<file path="config.mk">
export PLATFORM = ihp-sg13g2
export DESIGN_NAME = hazard_fwd_ctrl
export DESIGN_NICKNAME = d
export VERILOG_FILES = /design/src/rtl/hazard_fwd_ctrl.sv
export SDC_FILE = /design/constraint.sdc
export NUM_CORES = 1
export LEC_CHECK = 0
export BUFFER_PORTS_ARGS = -buffer_cell sg13g2_buf_2
export CORE_MARGIN = 20
export CORE_UTILIZATION = 45
export DETAILED_ROUTE_END_ITERATION = 6
export PLACE_DENSITY_LB_ADDON = 0.05
export SLEW_MARGIN = 15
export SYNTH_ARGS = -nofsm -noshare
export SYNTH_HDL_FRONTEND = slang
export SYNTH_SLANG_ARGS = --single-unit
</file>
<file path="constraint.sdc">
create_clock -name clk -period 3.1 [get_ports clk]
set_input_delay 0.62 -clock clk [delete_from_list [all_inputs] [get_ports clk]]
set_output_delay 0.62 -clock clk [all_outputs]
set_load 0.01 [all_outputs]
</file>
<file path="src/rtl/hazard_fwd_ctrl.sv">
// Hazard and operand-source controller for the five-stage integer pipeline.
// Tracks EX/MEM destinations, registers forwarding/mov-source selects, stalls on load-use.
module hazard_fwd_ctrl #(
  parameter int REG_AW = 5,
  parameter int CNT_W  = 16
) (
  input  logic              clk,
  input  logic              rst_n,
  input  logic              id_valid,
  input  logic [REG_AW-1:0] id_rs1,
  input  logic [REG_AW-1:0] id_rs2,
  input  logic              id_rs1_used,
  input  logic              id_rs2_used,
  input  logic [REG_AW-1:0] id_rd,
  input  logic              id_rd_we,
  input  logic              id_is_load,
  input  logic              id_mov_imm,
  input  logic              ex_flush,
  input  logic              mem_busy,
  output logic              id_stall,
  output logic              ex_valid,
  output logic [1:0]        ex_fwd_a_sel,
  output logic [1:0]        ex_fwd_b_sel,
  output logic              ex_movsrc_sel,
  output logic [CNT_W-1:0]  lu_stall_cnt
);

  logic              ex_v, ex_we, ex_ld;
  logic [REG_AW-1:0] ex_rd;
  logic              mem_v, mem_we;
  logic [REG_AW-1:0] mem_rd;

  logic       hit_ex_a, hit_ex_b, hit_mem_a, hit_mem_b;
  logic       lu;
  logic [1:0] fwd_a, fwd_b;

  always_comb begin
    hit_ex_a  = id_valid & id_rs1_used & ex_v  & ex_we  & (ex_rd  == id_rs1);
    hit_ex_b  = id_valid & id_rs2_used & ex_v  & ex_we  & (ex_rd  == id_rs2);
    hit_mem_a = id_valid & id_rs1_used & mem_v & mem_we & (mem_rd == id_rs1);
    hit_mem_b = id_valid & id_rs2_used & mem_v & mem_we & (mem_rd == id_rs2);
    lu        = id_valid & ex_ld & (hit_ex_a | hit_ex_b);
    id_stall  = mem_busy | (lu & ~ex_flush);

    // The younger producer in EX always wins over the one in MEM.
    fwd_a = 2'b00;
    if (hit_ex_a)       fwd_a = 2'b01;
    else if (hit_mem_a) fwd_a = 2'b10;
    fwd_b = 2'b00;
    if (hit_ex_b)       fwd_b = 2'b01;
    else if (hit_mem_b) fwd_b = 2'b10;
  end

  assign ex_valid = ex_v;

  always_ff @(posedge clk or negedge rst_n) begin
    if (!rst_n) begin
      ex_v          <= 1'b0;
      ex_we         <= 1'b0;
      ex_ld         <= 1'b0;
      ex_rd         <= '0;
      mem_v         <= 1'b0;
      mem_we        <= 1'b0;
      mem_rd        <= '0;
      ex_fwd_a_sel  <= 2'b00;
      ex_fwd_b_sel  <= 2'b00;
      ex_movsrc_sel <= 1'b0;
      lu_stall_cnt  <= '0;
    end else if (!mem_busy) begin
      mem_v  <= ex_v;
      mem_we <= ex_we;
      mem_rd <= ex_rd;
      if (ex_flush || lu) begin
        ex_v          <= 1'b0;
        ex_we         <= 1'b0;
        ex_ld         <= 1'b0;
        ex_fwd_a_sel  <= 2'b00;
        ex_fwd_b_sel  <= 2'b00;
        ex_movsrc_sel <= 1'b0;
        if (!ex_flush && lu_stall_cnt != {CNT_W{1'b1}})
          lu_stall_cnt <= lu_stall_cnt + CNT_W'(1);
      end else begin
        ex_v          <= id_valid;
        ex_we         <= id_valid & id_rd_we;
        ex_ld         <= id_valid & id_is_load;
        ex_rd         <= id_rd;
        ex_fwd_a_sel  <= fwd_a;
        ex_fwd_b_sel  <= fwd_b;
        ex_movsrc_sel <= id_valid & id_mov_imm;
      end
    end
  end

endmodule

</file>
After elaboration in Yosys (flattened, before gate mapping)
Index checks and enable logic that the tools add are counted.
- bitwise operators: 25
- equal/unequal tests: 5
- multiplexer cells: 10
- reductions and logical operators: 5
- $add $sub $neg: 1
- operator list (cell ; count):
    AND 1 bit ; 20
    equality test 5 bit ; 4
    adder 16 x 1 -> 16 bit (second input constant) ; 1
    inequality test 16 bit (second input constant) ; 1
    2-to-1 mux 2 bit ; 6
    2-to-1 mux 1 bit ; 4
    NOT 1 bit ; 3
    AND reduction 3 bit ; 1
    OR 1 bit ; 2
    AND reduction 2 bit ; 1
    logical AND 1 bit ; 1
    zero test 1 bit ; 1
    logical OR 1 bit ; 1
- register bits: 36
- word-level logic and storage cells: 57

Logic depth before layout (Yosys ltp)
Gate-level depths: netlist of the first run.
- depth in word-level cells: 9
- gate-level depth with buffers: 8
- depth with buffers taken out: 5

Worst setup path before layout of the first run
Ideal clock, no wire load.
- path kind: input -> output
- start point: input port id_valid
- end point: output port id_stall
- buffers on the path: 3
- arrival: 1.386 ns
- setup slack: 1.094 ns
- data required time: 2.480 ns
- stages on the path: 8
- cells stage by stage: buf_8 -> nand4_1 -> nor4_1 -> nand3_1 -> buf_4 -> buf_8 -> nand2_1 -> a21o_1
- cells in the longest elaborated chain, start to end: 8
- ends and longest elaborated chain (what ; RTL line ; text):
    from (decl) ; 9 ; input logic id_valid,
    AND 1 bit (on tied branches) (4 in a row) ; 38, 39 ;
    OR 1 bit ; 42 ; lu = id_valid & ex_ld & (hit_ex_a | hit_ex_b);
    AND 1 bit (*) ; 42 ;
    AND 1 bit (*) ; 43 ; id_stall = mem_busy | (lu & ~ex_flush);
    OR 1 bit (*) ; 43 ;
    to (decl) ; 20 ; output logic id_stall,
Mark *: on every way between the ends. The rest lies on a longest branch, timed or not.

Final worst setup path of the first run
- start point: input port id_rs2_used
- end point: output port id_stall
- cells in the longest elaborated chain, start to end: 8
- ends and longest elaborated chain (what ; RTL line ; text):
    from (decl) ; 13 ; input logic id_rs2_used,
    AND 1 bit (4 in a row) ; 39 ; hit_ex_b = id_valid & id_rs2_used & ex_v & ex_we & (ex_rd == id_rs2);
    OR 1 bit ; 42 ;
    AND 1 bit ; 42 ;
    AND 1 bit ; 43 ;
    OR 1 bit ; 43 ;
No other way between the ends.

==> results of run 1 <==
path summary, 6_finish.rpt:
| check | startpoint | endpoint | slack [ns] | cells past startpoint |
|---|---|---|---|---|
| worst max register to register | ex_valid | ex_movsrc_sel | 1.40 | 6 |
| max in group asynchronous | rst_n | mem_we | 1.97 | 3 |
| min in group asynchronous | rst_n | lu_stall_cnt[10] | 0.62 | 1 |
| worst min-delay path | ex_fwd_a_sel[0] | ex_fwd_a_sel[0] | 0.30 | 2 |
| worst max-delay path | id_rs2_used | id_stall | 0.91 | 7 |
| worst min register to register | ex_fwd_a_sel[0] | ex_fwd_a_sel[0] | 0.30 | 2 |
worst min-delay path, delay by kind of cell (launching register included):
| family | cells | cell delay, ns |
|---|---|---|
| AOI/OAI and AO/OA | 1 | 0.04 |
| DFF | 1 | 0.18 |
| and+or+nand+nor | 1 | 0.04 |
logic make-up after synthesis:
logic type / Yosys count / synth area share [%]
flip-flops: 36 / 48.7
multiplexers: 13 / 6.51
AO/OA/AOI/OAI: 30 / 8.72
XOR/XNOR: 34 / 13.6
AND/OR/NAND/NOR: 68 / 18.4
buffers and inverters: 11 / 4.06
synth_stat cells, types with 2 or more instances:
cell       n
nor4_2     2
and4_1     2
nor3_1     3
xnor2_1    9
nor2_1     3
and3_1     2
nand3_1    8
xor2_1    25
buf_1      3
buf_8      2
and2_1     7
nor4_1     3
a21oi_1   12
dfrbpq_1  36
mux2_1    13
nand4_1   16
buf_4      5
nand2_1   17
o21ai_1    8
a221oi_1   4
a21o_1     6
area by class of cell:
class	count	area [µm²]	share of cell area, %
clock buffers	9	131	3.14
multi-input cells	145	1710	41.1
inverters	1	5.44	0.131
flip-flops and latches	36	1760	42.4
clock inverters	4	21.8	0.523
repair buffers	61	528	12.7
metrics by stage:
| stage | utilization, % | hold slack (ns) |
|---|---|---|
| 3_3_place_gp | 51.6 | 0.281 |
| 4_1_cts | 53.6 | 0.300 |
| 2_1_floorplan | - | 0.271 |
| 5_1_grt | 53.6 | 0.315 |
| 3_5_place_dp | 51.6 | 0.287 |
| 6_report | 53.6 | 0.299 |
where the power goes:
group | total, mW | internal (mW) | switching, mW
logic | 0.0826 | 0.0448 | 0.0377
registers | 0.677 | 0.658 | 0.0188
clock network | 0.222 | 0.110 | 0.112
per-layer routing:
| layer | up-vias | global-route usage, % | share of wire [%] |
|---|---|---|---|
| Metal2 | 762 | 14.4 | 51 |
| Metal5 | - | 0 | 0 |
| Metal3 | 17 | 10.1 | 48 |
| Metal4 | 0 | 0 | 0.93 |
| Metal1 | 845 | - | - |
sequential cells by signal, indices dropped and copies added, names as in the netlist:
| register | count |
|---|---|
| lu_stall_cnt | 16 |
| ex_rd | 5 |
| mem_rd | 5 |
| ex_fwd_a_sel | 2 |
| ex_fwd_b_sel | 2 |
| ex_ld | 1 |
| ex_movsrc_sel | 1 |
| ex_valid | 1 |
| ex_we | 1 |
| mem_v | 1 |
| mem_we | 1 |
==> results.toml, run 1 <==
[outcome]
status = "finished clean"

[final_layout]
final_nets = 279
insertedDiodeCount = 0
fin_cells = 256
fillCellCount = 454
drive_gt1_share_pct = 23.4
syn_to_final_growth_pct = 14.9
layout_commonest_cell = "buf_2"
final_cell_mix = "47 x buf_2, 36 x dfrbpq_1, 25 x xor2_1"
final_design_area_no_fill_um2 = 4160

[power]
power_density_nw_per_um2 = 236
peakVddDrop_mv = 2.62
power_uw = 982
power_leakage_nw = 242

[placement]
gp_congestion = 0.524
place.detailed.hpwl_um = 5680
dpl.cell_count = 243
placed_cell_area_um2 = 4010
place_ws_ns = 0.906
io_buffers = 47

[die]
fp.dieW_um = 130
start_util_pct = 46.7
die_h_um = 130
io_pins = 48
tapCellCount = 0
dieArea_um2 = 16800
core_um2 = 7760
rows = 23

[grt]
grt_pass1_wl_um = 11100
track_usage_pct = 6.01
grt_max_degree = 9
antenna_found_initial = 0
grt_pass1_vias = 1724
grt_overflow_total = 0

[routing]
wl_metal3_um = 3470
dr.first_iter.drc_count = 121
routedLengthmetal2_um = 3650
avgRoutedWirePerCell_um = 28.1
wl_metal4_um = 67
viasPerCell = 6.34
vias = 1624
ant_nets = 0
drc = 0
postRouteWirelength_um = 7190
dr.pass1.iters = 4

[job]
maxCapViolCount = 0

[synth]
synth_area_um2 = 3620
synth_flop_cell = "dfrbpq_1"
syn_area_per_cell_um2 = 18.9
syn-num-nets = 217
ys_ff_latch = 36
synth_area_leaders = "dfrbpq_1 49%, xor2_1 10%, mux2_1 6.5%, nand4_1 4.8%, xnor2_1 3.6%"
ys_types = 27
yosysTopAreaCellShare_pct = 48.7
synth-seq-area-share_pct = 48.7
synth_area_leader_cell = "dfrbpq_1"
syn_inst = 192
yosys_warnings = 1

[worst_setup_path]
critical_path_class = "input port to primary output"
cp-start-kind = "input port"
cp_common_cell = "buf_2"
critPathTopFamily = "simple AND/OR/NAND/NOR gates"
cpMaxStageDelayCell = "nand3_1"
worstPathMaxFanout = 6
max_stage_delay_ns = 0.27
critPathCaptureType = "primary output"
crit_buf_inv = 2
cp_cell_sequence = "buf_2, nand4_1, nor4_1, nand3_1, nand2_1, a21o_1, buf_2"
critical_path_arrival_ns = 1.57
required_ns = 2.48

[sta]
clock_skew_ns = 0.00804
worstMarginPinSlew_ns = 0.418
rsz0062_at_grt = "no"
report.final.slew_viol_count = 0
slew_headroom_pct = 83.3
drv_fanout = 0
fmax_mhz = 456
hold_viol = 0
worst_slack_ns = 0.908
fin_setup_tns_ns = 0
finalCritPeriodShare_pct = 70.7
setup_viol = 0
min_period_ns = 2.19

[clock_tree]
cts_resized = 0
cts_root_buffer = "buf_4"
cts_sinks = 36
cts_tree = "done"
cts_inserted_buffers = 9
clk_latency_ns = 0.23
post-cts-setup-buffers = 0
clockBufferDepth = 2
hold_buffers = 0
clkSlewWorstSetupHoldPaths_ns = 0.04
h-tree-depth = 3

[min_path]
hold_path.class = "flop to flop"
(Power assumes the default switching activity.)
==> inputs of run 2 (changes only) <==
ABC_AREA = 1   (was unset)
clock period = 2 ns   (was 3.1 ns; I/O delays follow)
==> results.toml, run 2 <==
[final_layout]
largest_reg_flops = 16
final_cell_mix = "50 x buf_2, 36 x nand2_1, 36 x dfrbpq_1"
syn_to_final_growth_pct = 17.3
drive_gt1_share_pct = 26.6
multi_input_area_um2 = 1690
fin_cells = 320
layout_commonest_cell = "buf_2"
regArea_um2 = 1760
final_nets = 343
largestRegisters = "lu_stall_cnt x16, ex_rd x5, mem_rd x5"
final_design_area_no_fill_um2 = 4330
insertedDiodeCount = 0
fillCellCount = 498
regMostFlops = "lu_stall_cnt"

[synth]
synth_area_leader_cell = "dfrbpq_1"
syn_area_per_cell_um2 = 14.9
synth_flop_cell = "dfrbpq_1"
synth_area_um2 = 3690
syn_inst = 248
syn-num-nets = 273
synth_area_leaders = "dfrbpq_1 48%, nand2_1 7.1%, nand2_2 6.5%, o21ai_1 5.6%, nand3_1 5.4%"
synth-seq-area-share_pct = 47.7
yosysTopAreaCellShare_pct = 47.7
ys_ff_latch = 36
ys_top_cells_by_count = "36 x dfrbpq_1, 36 x nand2_1, 30 x inv_1, 23 x o21ai_1"
ys_types = 21
yosys_warnings = 1

[routing]
drc = 0
dr.pass1.iters = 4
vias = 1746
dr.first_iter.drc_count = 77
ant_nets = 0
avgRoutedWirePerCell_um = 22.1
postRouteWirelength_um = 7080
viasPerCell = 5.46

[sta]
fin_setup_tns_ns = 0
finalCritPeriodShare_pct = 88.4
slew_headroom_pct = 88.9
drv_fanout = 0
setup_viol = 0
fmax_mhz = 566
worstMarginPinSlew_ns = 0.277
hold_viol = 0
min_period_ns = 1.77
clock_skew_ns = 0.00655
rsz0062_at_grt = "no"
report.final.slew_viol_count = 0

[worst_setup_path]
worstSetupStartpoint = "id_valid"
worstPathMaxFanout = 5
critPathTopFamily = "simple AND/OR/NAND/NOR gates"
cp_common_cell = "buf_2"
crit_buf_inv = 3
required_ns = 1.60
critical_path_arrival_ns = 1.37
cp.depth = 8
reg2reg_depth = 11
rr_startpoint = "lu_stall_cnt[0]"
critPathCaptureType = "primary output"
critical_path_class = "input port to primary output"
cp_cell_sequence = "buf_2, nand2_1, nor3_1, nand4_1, a21oi_1, inv_1, o21ai_1, buf_2"
cp-start-kind = "input port"
cpMaxStageDelayCell = "nand4_1"
max_stage_delay_ns = 0.20

[grt]
antenna_found_initial = 0
grt_overflow_total = 0
grt_max_degree = 9
grt_pass1_vias = 1795
grt_pass1_wl_um = 11200
track_usage_pct = 5.90

[power]
power_density_nw_per_um2 = 343
power_leakage_nw = 229
peakVddDrop_mv = 2.32

[min_path]
hold_path.class = "flop to flop"
worstHoldPathCells = 2
min-delay-start = "ex_movsrc_sel"

[placement]
place.detailed.hpwl_um = 5760
io_buffers = 47
dpl.cell_count = 307
gp_congestion = 0.503
placed_cell_area_um2 = 4180

[die]
io_pins = 48
tapCellCount = 0
dieArea_um2 = 17100
start_util_pct = 47.1
die_h_um = 131
fp.dieW_um = 131
rows = 23
core_um2 = 7850

[clock_tree]
cts_sinks = 36
cts_inserted_buffers = 9
cts_tree = "done"
post-cts-setup-buffers = 0
cts_root_buffer = "buf_4"
hold_buffers = 0
clkSlewWorstSetupHoldPaths_ns = 0.04
clk_latency_ns = 0.22
clockBufferDepth = 2
cts_resized = 0
h-tree-depth = 3

[job]
maxCapViolCount = 0

[outcome]
status = "finished clean"
==> run 2: changes by cell type after synthesis, sizes merged, moves of 8 or more <==
cell	change
inv	+29
mux2	-13
nand2	+40
nand3	+14
nand4	-12
nor2	+13
nor2b	+8
o21ai	+15
xor2	-14
==> run 2: logic make-up (layout without fill, tap and decap cells) <==
family	Yosys count	count (layout)	share of synthesized area [%]
AO/OA/AOI/OAI	31	31	7.71
XOR/XNOR	19	19	7.47
buffers and inverters	37	109	6.63
flip-flops	36	36	47.7
AND/OR/NAND/NOR	125	125	30.5
==> run 2: per-layer routing <==
metal | wire length [µm] | part of all wire (%) | track usage (%) | up-vias
Metal1 | - | - | - | 971
Metal2 | 4190 | 59 | 16.6 | 746
Metal3 | 2740 | 39 | 8.09 | 29
Metal4 | 149 | 2.1 | 0 | 0
Metal5 | 0 | 0 | 0 | -
==> run 2: worst reg2reg max path, stage delays in order, from the launching register on <==
cell and delay, ns:
dfrbpq_1 0.24, nand2_2 0.10, nor3_2 0.11, nand4_1 0.22, nor3_2 0.12, nand3_1 0.14, nor3_2 0.11, nand3_1 0.14
buf_2 0.15, buf_2 0.13, nand3_1 0.06, nand2_2 0.05
==> run 2: final timing paths <==
path	endpoint	slack (ns)
setup / recovery	id_stall	0.23
hold / removal	ex_movsrc_sel	0.29
setup reg to reg	lu_stall_cnt[3]	0.33
hold reg to reg	ex_movsrc_sel	0.29
max in group asynchronous	ex_rd[2]	1.09
min in group asynchronous	mem_we	0.37
==> run 2: final cells by class <==
type	instances	area share, %
sequential	36	40.7
clock inverter	4	0.502
multi-input combinational	175	38.9
timing repair buffer	66	13.1
inverter	30	3.77
clock buffer	9	3.01
==> run 2: per-stage QoR <==
stage / setup slack (ns) / power [mW] / util [%] / hold slack, ns
after CTS: 0.243 / 1.50 / 55.2 / 0.295
after detailed placement: 0.182 / 1.16 / 53.3 / 0.282
after global placement: 0.246 / 1.16 / 53.3 / 0.279
after global routing: 0.147 / 1.54 / 55.2 / 0.318
final: 0.232 / 1.48 / 55.2 / 0.291
after floorplan: 0.345 / 1.10 / - / 0.268
==> run 2: where the power goes <==
part           internal [mW]  switching [mW]
logic                 0.0509          0.0647
clock network          0.171           0.169
registers               1.01          0.0191
==> inputs of run 3 (changes only) <==
REMOVE_ABC_BUFFERS = 1   (was unset)
==> results.toml, run 3 (synthesized netlist as in run 2, its figures left out) <==
[grt]
grt_overflow_total = 0
grt_pass1_vias = 1855
antenna_found_initial = 0
grt_pass1_wl_um = 11300
track_usage_pct = 6.01
grt_max_degree = 9

[placement]
io_buffers = 47
gp_congestion = 0.513
place.detailed.hpwl_um = 5720
dpl.cell_count = 302

[clock_tree]
hold_buffers = 0
cts_inserted_buffers = 9
h-tree-depth = 3
clockBufferDepth = 2
cts_root_buffer = "buf_4"
clkSlewWorstSetupHoldPaths_ns = 0.04
cts_sinks = 36
clk_latency_ns = 0.23
cts_tree = "done"

[die]
io_pins = 48
rows = 23
core_um2 = 7850
die_h_um = 131
dieArea_um2 = 17100
tapCellCount = 0
fp.dieW_um = 131
start_util_pct = 47.1

[final_layout]
largest_reg_flops = 16
fillCellCount = 485
layout_commonest_cell = "buf_2"
regMostFlops = "lu_stall_cnt"
fin_cells = 319
drive_gt1_share_pct = 26.6
insertedDiodeCount = 0
largestRegisters = "lu_stall_cnt x16, ex_rd x5, mem_rd x5"
syn_to_final_growth_pct = 17.3
final_nets = 342
final_cell_mix = "49 x buf_2, 36 x nand2_1, 36 x dfrbpq_1"

[outcome]
status = "finished clean"

[sta]
min_period_ns = 1.78
fmax_mhz = 560
worstMarginPinSlew_ns = 0.358
drv_fanout = 0
report.final.slew_viol_count = 0
slew_headroom_pct = 85.7
finalCritPeriodShare_pct = 89.2
clock_skew_ns = 0.00559
hold_viol = 0
setup_viol = 0
fin_setup_tns_ns = 0
rsz0062_at_grt = "no"

[job]
maxCapViolCount = 0

[min_path]
worstHoldPathCells = 2
hold_path.class = "flop to flop"

[routing]
ant_nets = 0
dr.first_iter.drc_count = 59
drc = 0
viasPerCell = 5.51
dr.pass1.iters = 4
postRouteWirelength_um = 7060
vias = 1757
avgRoutedWirePerCell_um = 22.1

[worst_setup_path]
cp-start-kind = "flop"
critical_path_arrival_ns = 1.90
critPathCaptureType = "flop"
critical_path_class = "flop to flop"
worstPathMaxFanout = 8
reg2reg_depth = 11
required_ns = 2.11

[power]
power_mw = 1.49
peakVddDrop_mv = 4.57
power_leakage_nw = 232
power_density_nw_per_um2 = 344
[run 3: changes by cell type in the layout (fill, tap and decap cells not counted), sizes merged]
cell	previous run	this run
buf	75	74
[run 3: stage by stage]
step	hold slack [ns]	utilization, %	setup slack [ns]	area, µm²
final	0.289	55.2	0.215	4330
after global routing	0.305	55.2	0.0396	4330
after CTS	0.294	54.9	0.0955	4300
after detailed placement	0.282	52.9	0.105	4150
after global placement	0.280	52.9	0.200	4150
after floorplan	0.265	-	0.00475	3610
[run 3: final timing paths]
path                                      start          endpoint  slack (ns)
worst min-delay path              ex_movsrc_sel     ex_movsrc_sel        0.29
worst max register to register  lu_stall_cnt[0]   lu_stall_cnt[5]        0.22
min in group asynchronous                 rst_n  lu_stall_cnt[11]        0.40
worst min register to register    ex_movsrc_sel     ex_movsrc_sel        0.29
max in group asynchronous                 rst_n   ex_fwd_a_sel[0]        1.17
worst max-delay path            lu_stall_cnt[0]   lu_stall_cnt[5]        0.22
[run 3: critical path, cell delays in order (launching register included)]
cell      delay (ns)
dfrbpq_1        0.24
nand2_2         0.09
nor3_2          0.11
nand4_1         0.23
nor3_2          0.15
nand3_1         0.13
nor3_2          0.14
nand3_1         0.14
buf_1           0.16
buf_1           0.16
nand3_1         0.07
nand2_2         0.05
[run 3: repair_timing]
| item | 4_1_cts | 5_1_grt |
|---|---|---|
| endpoints found under the setup margin | 0 | 13 |
| gates resized for setup | 0 | 0 |
| setup buffers | 0 | 4 |
[run 3: routing by layer]
layer	wire, µm	vias to the layer above	track usage, %
Metal5	0	-	0
Metal4	114	0	0
Metal3	3430	19	10.2
Metal2	3520	766	14.4
Metal1	-	972	-
[run 3: cell type report]
type / instances / area (µm²) / area share, %
Multi-Input combinational cell: 175 / 1690 / 38.9
Clock buffer: 9 / 131 / 3.02
Sequential cell: 36 / 1760 / 40.7
Timing Repair Buffer: 65 / 568 / 13.1
Inverter: 30 / 163 / 3.77
Clock inverter: 4 / 21.8 / 0.503
[run 3: power breakdown]
group | internal, mW | switching (mW)
Clock | 0.171 | 0.171
Sequential | 1.01 | 0.0213
Combinational | 0.0510 | 0.0655
